$ cat src/rtl/mem_arbiter.sv
// Two-requester round-robin arbiter in front of a single shared data memory.
// Grant in IDLE, hold BUSY until the memory releases (2 cycles min), 1-cycle DONE handshake.
module mem_arbiter #(
  parameter int ADDR_W = 8,
  parameter int DATA_W = 8
) (
  input  logic              CLK,
  input  logic              RESET,
  input  logic              R0_READ,
  input  logic              R0_WRITE,
  input  logic [ADDR_W-1:0] R0_ADDRESS,
  input  logic [DATA_W-1:0] R0_WRITEDATA,
  output logic [DATA_W-1:0] R0_READDATA,
  output logic              R0_BUSYWAIT,
  input  logic              R1_READ,
  input  logic              R1_WRITE,
  input  logic [ADDR_W-1:0] R1_ADDRESS,
  input  logic [DATA_W-1:0] R1_WRITEDATA,
  output logic [DATA_W-1:0] R1_READDATA,
  output logic              R1_BUSYWAIT,
  output logic              MEM_READ,
  output logic              MEM_WRITE,
  output logic [ADDR_W-1:0] MEM_ADDRESS,
  output logic [DATA_W-1:0] MEM_WRITEDATA,
  input  logic [DATA_W-1:0] MEM_READDATA,
  input  logic              MEM_BUSYWAIT
);

  typedef enum logic [1:0] {IDLE = 2'd0, BUSY = 2'd1, DONE = 2'd2} state_t;

  state_t              state_q;
  logic                owner_q;
  logic                last_q;
  logic                busy_seen_q;
  logic                mem_read_q;
  logic                mem_write_q;
  logic [ADDR_W-1:0]   addr_q;
  logic [DATA_W-1:0]   wdata_q;
  logic [DATA_W-1:0]   rdata0_q;
  logic [DATA_W-1:0]   rdata1_q;

  logic                act0;
  logic                act1;
  logic                gnt_d;
  logic                wr_d;
  logic [ADDR_W-1:0]   addr_d;
  logic [DATA_W-1:0]   wdata_d;

  assign act0 = R0_READ | R0_WRITE;
  assign act1 = R1_READ | R1_WRITE;

  // On a tie the requester that was not served last wins.
  always_comb begin
    gnt_d = 1'b0;
    if (act0 && act1) gnt_d = ~last_q;
    else              gnt_d = act1;
    addr_d  = gnt_d ? R1_ADDRESS   : R0_ADDRESS;
    wdata_d = gnt_d ? R1_WRITEDATA : R0_WRITEDATA;
    wr_d    = gnt_d ? R1_WRITE     : R0_WRITE;
  end

  always_ff @(posedge CLK or negedge RESET) begin
    if (!RESET) begin
      state_q     <= IDLE;
      owner_q     <= 1'b0;
      last_q      <= 1'b1;
      busy_seen_q <= 1'b0;
      mem_read_q  <= 1'b0;
      mem_write_q <= 1'b0;
      addr_q      <= '0;
      wdata_q     <= '0;
      rdata0_q    <= '0;
      rdata1_q    <= '0;
    end else begin
      case (state_q)
        IDLE: begin
          if (act0 || act1) begin
            state_q     <= BUSY;
            owner_q     <= gnt_d;
            last_q      <= gnt_d;
            addr_q      <= addr_d;
            wdata_q     <= wdata_d;
            mem_write_q <= wr_d;
            mem_read_q  <= ~wr_d;
            busy_seen_q <= 1'b0;
          end
        end
        BUSY: begin
          busy_seen_q <= 1'b1;
          // The first BUSY edge never completes, even if the memory is not busy.
          if (busy_seen_q && !MEM_BUSYWAIT) begin
            state_q     <= DONE;
            mem_read_q  <= 1'b0;
            mem_write_q <= 1'b0;
            if (mem_read_q) begin
              if (owner_q) rdata1_q <= MEM_READDATA;
              else         rdata0_q <= MEM_READDATA;
            end
          end
        end
        DONE:    state_q <= IDLE;
        default: state_q <= IDLE;
      endcase
    end
  end

  assign MEM_READ      = mem_read_q;
  assign MEM_WRITE     = mem_write_q;
  assign MEM_ADDRESS   = addr_q;
  assign MEM_WRITEDATA = wdata_q;
  assign R0_READDATA   = rdata0_q;
  assign R1_READDATA   = rdata1_q;

  assign R0_BUSYWAIT = act0 & ~((state_q == DONE) & (owner_q == 1'b0));
  assign R1_BUSYWAIT = act1 & ~((state_q == DONE) & (owner_q == 1'b1));

endmodule

$ cat config.mk
export PLATFORM = asap7
export DESIGN_NAME = mem_arbiter
export DESIGN_NICKNAME = d
export VERILOG_FILES = /design/src/rtl/mem_arbiter.sv
export SDC_FILE = /design/constraint.sdc
export NUM_CORES = 1
export LEC_CHECK = 0
export BUFFER_PORTS_ARGS = -buffer_cell BUFx2_ASAP7_75t_R
export CELL_PAD_IN_SITES_DETAIL_PLACEMENT = 0
export CELL_PAD_IN_SITES_GLOBAL_PLACEMENT = 1
export CORE_MARGIN = 1.5
export CORE_UTILIZATION = 40
export CORNER = TC
export CTS_CLUSTER_DIAMETER = 25
export DETAILED_ROUTE_END_ITERATION = 6
export GPL_TIMING_DRIVEN = 0
export PLACE_DENSITY_LB_ADDON = 0.1
export SYNTH_ARGS = -nofsm -noshare
export SYNTH_HDL_FRONTEND = slang
export SYNTH_SLANG_ARGS = --single-unit
$ cat constraint.sdc
# times in ps, capacitances in fF
create_clock -name CLK -period 720 [get_ports CLK]
set_clock_uncertainty 10 [all_clocks]
set_input_delay 108 -clock CLK [delete_from_list [all_inputs] [get_ports CLK]]
set_output_delay 108 -clock CLK [all_outputs]
set_load 2 [all_outputs]
==> results of run 1 <==
-- state kept, by name (all words and copies together), names as in the netlist --
name,flops
MEM_ADDRESS,8
MEM_WRITEDATA,8
R0_READDATA,8
R1_READDATA,8
state_q,2
MEM_READ,1
MEM_WRITE,1
busy_seen_q,1
last_q,1
owner_q,1
-- power groups by stage --
stage	Combinational, mW	Sequential, mW	Clock (mW)
floorplan	0.137	0.131	0
global placement	0.184	0.133	0
detailed placement	0.185	0.133	0
CTS	0.185	0.131	0.0405
global route	0.194	0.133	0.0426
finish	0.183	0.130	0.0400
-- area by class of cell --
| type | instances | area, um^2 | share of cell area, % |
|---|---|---|---|
| flip-flops and latches | 39 | 14.8 | 37.4 |
| multi-input cells | 110 | 11.3 | 28.6 |
| repair buffers | 82 | 5.98 | 15.1 |
| well taps | 62 | 1.81 | 4.57 |
| inverters | 40 | 1.75 | 4.42 |
| tie cells | 39 | 1.71 | 4.31 |
| plain buffers | 12 | 1.43 | 3.61 |
| clock buffers | 7 | 0.744 | 1.88 |
| clock inverters | 1 | 0.0729 | 0.184 |
-- worst paths after layout --
kind / start / end / slack (ps) / depth (start not counted)
worst max register to register: state_q[0] / R0_READDATA[7] / 449 / 6
max in group asynchronous: RESET / last_q / 552 / 1
min in group asynchronous: RESET / R0_READDATA[1] / 72 / 1
worst min register to register: R0_READDATA[3] / R0_READDATA[3] / 58 / 2
worst max-delay path: R1_READ / R1_BUSYWAIT / 350 / 6
worst min-delay path: R0_READDATA[3] / R0_READDATA[3] / 58 / 2
-- Yosys cell counts (2+ instances only) --
library cell   n  area [um^2]
INVx1         40         1.75
DFFASRHQNx1   39         14.8
OA21x2        33         3.37
AO21x1        22         1.92
NAND2x1       19         1.66
OA22x2        17         2.48
NOR2x1         7        0.612
BUFx2          6        0.437
AND3x1         2        0.175
BUFx12f        2        0.525
BUFx3          2        0.175
BUFx6f         2        0.292
OA211x2        2        0.233
OR2x2          2        0.175
OR5x1          2        0.233
-- cell families (layout without fill, tap and decap cells) --
family / after synthesis / after routing / synth area share [%]
AOI/OAI and AO/OA: 76 / 76 / 28.2
buffers and inverters: 52 / 142 / 10.8
DFF: 39 / 39 / 50.4
other: 1 / 39 / 0.149
and+or+nand+nor: 34 / 34 / 10.4
-- tightest hold or removal path, delay by kind of cell, from the launching register on --
kind | cells | cell delay, ps
compound gates | 1 | 16
flops | 1 | 64
simple gates | 1 | 11
-- layer usage --
| metal | part of all wire [%] | routed length, um |
|---|---|---|
| M7 | 0 | 0 |
| M4 | 10 | 67 |
| M2 | 40 | 261 |
| M3 | 41 | 271 |
| M5 | 8.8 | 58 |
| M6 | 0 | 0 |
-- per-stage QoR --
step	cells	power (mW)	cell area (um^2)	hold WS [ps]	util (%)
5_1_grt	392	0.369	39.6	53.9	55.4
2_1_floorplan	240	0.267	31.0	58.3	-
3_3_place_gp	384	0.317	38.8	60.3	54.3
4_1_cts	392	0.357	39.6	57.2	55.4
6_report	392	0.353	39.6	57.7	55.4
3_5_place_dp	384	0.318	38.8	60.4	54.3
==> results.yml, run 1 <==
clock_network:
  cts_tree: "built"
  clock_path_buffers: 2
  cts_buffers: 5
  clkLatencyLatePin_ps: 54
  ctsResizeCount: 0
  cts_max_level: 2
  cts.sinks: 39
  holdBufCountCts: 0
  postCtsSetupBuffers: 0
  cts-root-buf: "BUFx2"
  cts.clk_slew.worst_paths_ps: 39
final_layout:
  fill_cells: 433
  layout-drive-gt1-share_pct: 47.6
  layout_commonest_cell: "BUFx2"
  synthToLayoutAreaGrowth_pct: 35.0
  layout_common_cells: "BUFx2 (93), INVx1 (40), DFFASRHQNx1 (39), TIEHIx1 (39), OA21x2 (33)"
  finalNetCount: 376
  antenna_cells: 0
sta:
  slew_headroom_pct: 45.9
  final-setup-viol-count: 0
  rsz0062_at_grt: "false"
  setup_tns_ps: 0
  maxSlewViolCount: 0
  setup_slack_ps: 350
  hold_viol_final: 0
  worst_slew_pin_slew_ps: 173
  fin_crit_sh_pct: 51.4
  min_period_ps: 370
  fmax_mhz: 2700
pwr:
  combPwrFrac_pct: 51.8
  pwr_density_cell_nw_per_um2: 8930
  p_int_mw: 0.228
  p_leak_nw: 27.5
  seqPwrFrac_pct: 36.9
  p_sw_share_pct: 35.6
  ir_drop_v: 0.00174
  p_sw_mw: 0.126
  pwr-share-clk_pct: 11.3
drt:
  drc_errors: 0
  drt_iter0_drc: 67
  avgViaCountPerCell: 5.58
  dr.pass1.iters: 2
  wl_per_cell_um: 1.68
  vias: 2188
  detail-route-antenna-nets: 0
  wl_um: 659
flow_run:
  max-cap-violations: 0
run_status:
  status: "complete, no violations"
critical_path:
  critPathKind: "primary input to output port"
  cp_slowest_stage_delay_ps: 37
  cp_slowest_cell: "BUFx2"
  cp_common_cell: "BUFx2"
  path_delay_family: "buffers and inverters"
  startpoint_type: "primary input"
  required_ps: 602
  critPathBufInv: 4
  end_kind: "output port"
  cp_max_fo: 10
  crit_arrival_ps: 252
  crit_chain: "BUFx2, NOR2x1, BUFx3, BUFx2, NOR2x1, BUFx2"
floorplan:
  row_count: 31
  pin_count: 83
  die_area_um2: 134
  start_util_pct: 41.0
  die_h_um: 11.6
  fp.coreArea_um2: 71.4
  die_w_um: 11.6
synthesis:
  syn_inst: 202
  avgSynthCellArea_um2: 0.145
  ys_seq_elements: 39
  synth_top_flop_cell: "DFFASRHQNx1"
  ys_async_sr_fraction_pct: 100
  ys_seq_area_share_pct: 50.4
  ys_types: 20
  syn-cell-area_um2: 29.3
  yosys_warnings: 1
global_routing:
  gr-usage-m2_pct: 13.4
  grt_start_max_net_pins: 40
  use_m4_pct: 3.34
  grt_pass1_wl_um: 1060
  gr-total-overflow: 0
  top_usage_layer: "M2"
  grt_pass1_vias: 2160
  gr-usage-m3_pct: 10.4
  grtUsageTotal_pct: 6.17
placement:
  place_hpwl_um: 507
  io_buffers: 82
  dp_slack_ps: 348
  gp_congestion: 0.498
worst_hold_path:
  hold_path.class: "flip-flop to flip-flop"
Power figures use the tool's default switching activity.
==> run 2, diff against run 1 <==
--- a/config.mk
+++ b/config.mk
@@ -9,7 +9,7 @@
 export CELL_PAD_IN_SITES_DETAIL_PLACEMENT = 0
 export CELL_PAD_IN_SITES_GLOBAL_PLACEMENT = 1
 export CORE_MARGIN = 1.5
-export CORE_UTILIZATION = 40
+export CORE_UTILIZATION = 35
 export CORNER = TC
 export CTS_CLUSTER_DIAMETER = 25
 export DETAILED_ROUTE_END_ITERATION = 6
==> constraint.sdc (replaced) <==
# times in ps, capacitances in fF
create_clock -name CLK -period 310 [get_ports CLK]
set_clock_uncertainty 10 [all_clocks]
set_input_delay 46.5 -clock CLK [delete_from_list [all_inputs] [get_ports CLK]]
set_output_delay 46.5 -clock CLK [all_outputs]
set_load 2 [all_outputs]
==> run 2 against run 1 <==
Against the previous run:
- sequential power up 130%
- sequential share of layout area down 0.65 points
- die area up 10%
- critical path depth down 2
- cell area up 1.8%
- worst setup slack worse by 330 ps
- register-to-register slack worse by 410 ps
- cell count up 3.1%
- clock-buffer cell count unchanged
==> results.yml, run 2 (synthesis results as in run 1) <==
critical_path:
  crit_chain: "INVx1, AND3x1, NOR2x1, BUFx2"
  reg2reg_depth: 6
  cp_slowest_cell: "DFFASRHQNx1"
  critPathKind: "flip-flop to output port"
  timing.rr.start: "state_q[0]"
  cp_slowest_stage_delay_ps: 80
  path_delay_family: "flip-flops"
  r2r_slack_ps: 39
  critPathBufInv: 2
  startpoint_type: "flip-flop"
  cp_max_fo: 5
  required_ps: 254
  timing.rr.end: "R1_READDATA[7]"
  crit_arrival_ps: 230
  end_kind: "output port"
placement:
  place_hpwl_um: 525
  io_buffers: 82
  gp_congestion: 0.515
  dp.cells: 388
pwr:
  p_total_mw: 0.823
  pwr_density_cell_nw_per_um2: 20400
  p_leak_nw: 28.0
  ir_drop_v: 0.00368
sta:
  maxSlewViolCount: 0
  fmax_mhz: 3490
  min_period_ps: 286
  setup_tns_ps: 0
  hold_slack_ps: 10.5
  hold_viol_final: 0
  final-setup-viol-count: 0
  fin_crit_sh_pct: 92.3
  slew_headroom_pct: 45.2
  rsz0062_at_grt: "false"
  worst_slew_pin_slew_ps: 175
flow_run:
  max-cap-violations: 0
clock_network:
  cts.sinks: 39
  postCtsSetupBuffers: 0
  clock_path_buffers: 2
  clkLatencyLatePin_ps: 54
  cts.clk_slew.worst_paths_ps: 37
  cts_max_level: 2
  cts-root-buf: "BUFx2"
  cts_buffers: 5
  cts_tree: "built"
final_layout:
  synthToLayoutAreaGrowth_pct: 37.4
  layout-drive-gt1-share_pct: 48.8
  finalNetCount: 384
  layout_commonest_cell: "BUFx2"
  antenna_cells: 0
  layout_common_cells: "BUFx2 (101), INVx1 (40), DFFASRHQNx1 (39), TIEHIx1 (39), OA21x2 (33)"
  fin_cells: 404
floorplan:
  die_w_um: 12.2
  row_count: 33
  pin_count: 83
  die_h_um: 12.2
  start_util_pct: 36.0
  die_area_um2: 148
  fp.coreArea_um2: 81.3
drt:
  avgViaCountPerCell: 5.43
  drc_errors: 0
  drt_iter0_drc: 43
  detail-route-antenna-nets: 0
  dr.pass1.iters: 2
  wl_um: 682
  wl_per_cell_um: 1.69
  vias: 2194
global_routing:
  grt_start_max_net_pins: 40
  grt_pass1_wl_um: 1100
  grt_pass1_vias: 2266
  grtUsageTotal_pct: 5.70
  gr-total-overflow: 0
worst_hold_path:
  hold_path.class: "primary input to async pin"
run_status:
  status: "complete, no violations"
run 2: cell count changes in the layout (fill, tap and decap cells not counted):
cell / previous run / this run
BUFx2: 93 / 101
run 2: per-stage QoR:
stage / setup WS [ps] / utilization, % / instance area (um^2)
floorplan: 56.7 / - / 31.0
global placement: 46.5 / 47.8 / 38.9
detailed placement: 46.2 / 47.8 / 38.9
CTS: 21.6 / 49.5 / 40.3
global route: 10.7 / 49.5 / 40.3
finish: 23.8 / 49.5 / 40.3
run 2: worst register-to-register path, delay by kind of cell, from the launching register on:
kind / cells / stage delay, ps
AOI/OAI and AO/OA: 1 / 23
buffers and inverters: 2 / 48
DFF: 1 / 81
and+or+nand+nor: 3 / 96
run 2: layout make-up:
type / instances / area, um^2
flip-flops and latches: 39 / 14.8
tie cells: 39 / 1.71
inverters: 40 / 1.75
clock buffers: 7 / 0.744
multi-input cells: 110 / 11.3
well taps: 66 / 1.92
clock inverters: 1 / 0.0729
fillers: 473 / 41.0
plain buffers: 12 / 1.43
repair buffers: 90 / 6.56
run 2: how the worst max path moves through the flow:
stage                           from  slack [ps]             end  cells after the start
after global routing      state_q[1]          11     R0_BUSYWAIT                      4
final                     state_q[1]          24     R0_BUSYWAIT                      4
after global placement    state_q[0]          47  R1_READDATA[7]                      6
after CTS                 state_q[1]          22     R0_BUSYWAIT                      4
after floorplan           state_q[0]          57  R1_READDATA[6]                      6
after detailed placement  state_q[0]          46  R1_READDATA[7]                      6
run 2: report_power, final:
group | switching [mW] | leakage (nW) | internal, mW | total [mW]
combinational | 0.201 | 19.8 | 0.227 | 0.428
sequential | 0.0420 | 7.27 | 0.261 | 0.303
clock | 0.0498 | 0.964 | 0.0420 | 0.0918
total | 0.293 | 28.0 | 0.530 | 0.823
run 2: repair_timing:
item,in CTS,in global routing
hold endpoints to repair,15,0
hold buffers,8,0
gates resized for setup,0,0
run 2: routing by layer:
layer  track usage, %  wire, um  share of wire, %  up-vias
M7                  0         0                 0        -
M6                  0         0                 0        0
M5               2.86        52               7.6        0
M4               3.24        70                10       45
M3               10.5       296                43      120
M2               11.6       263                39     1140
M1                  -         -                 -      889
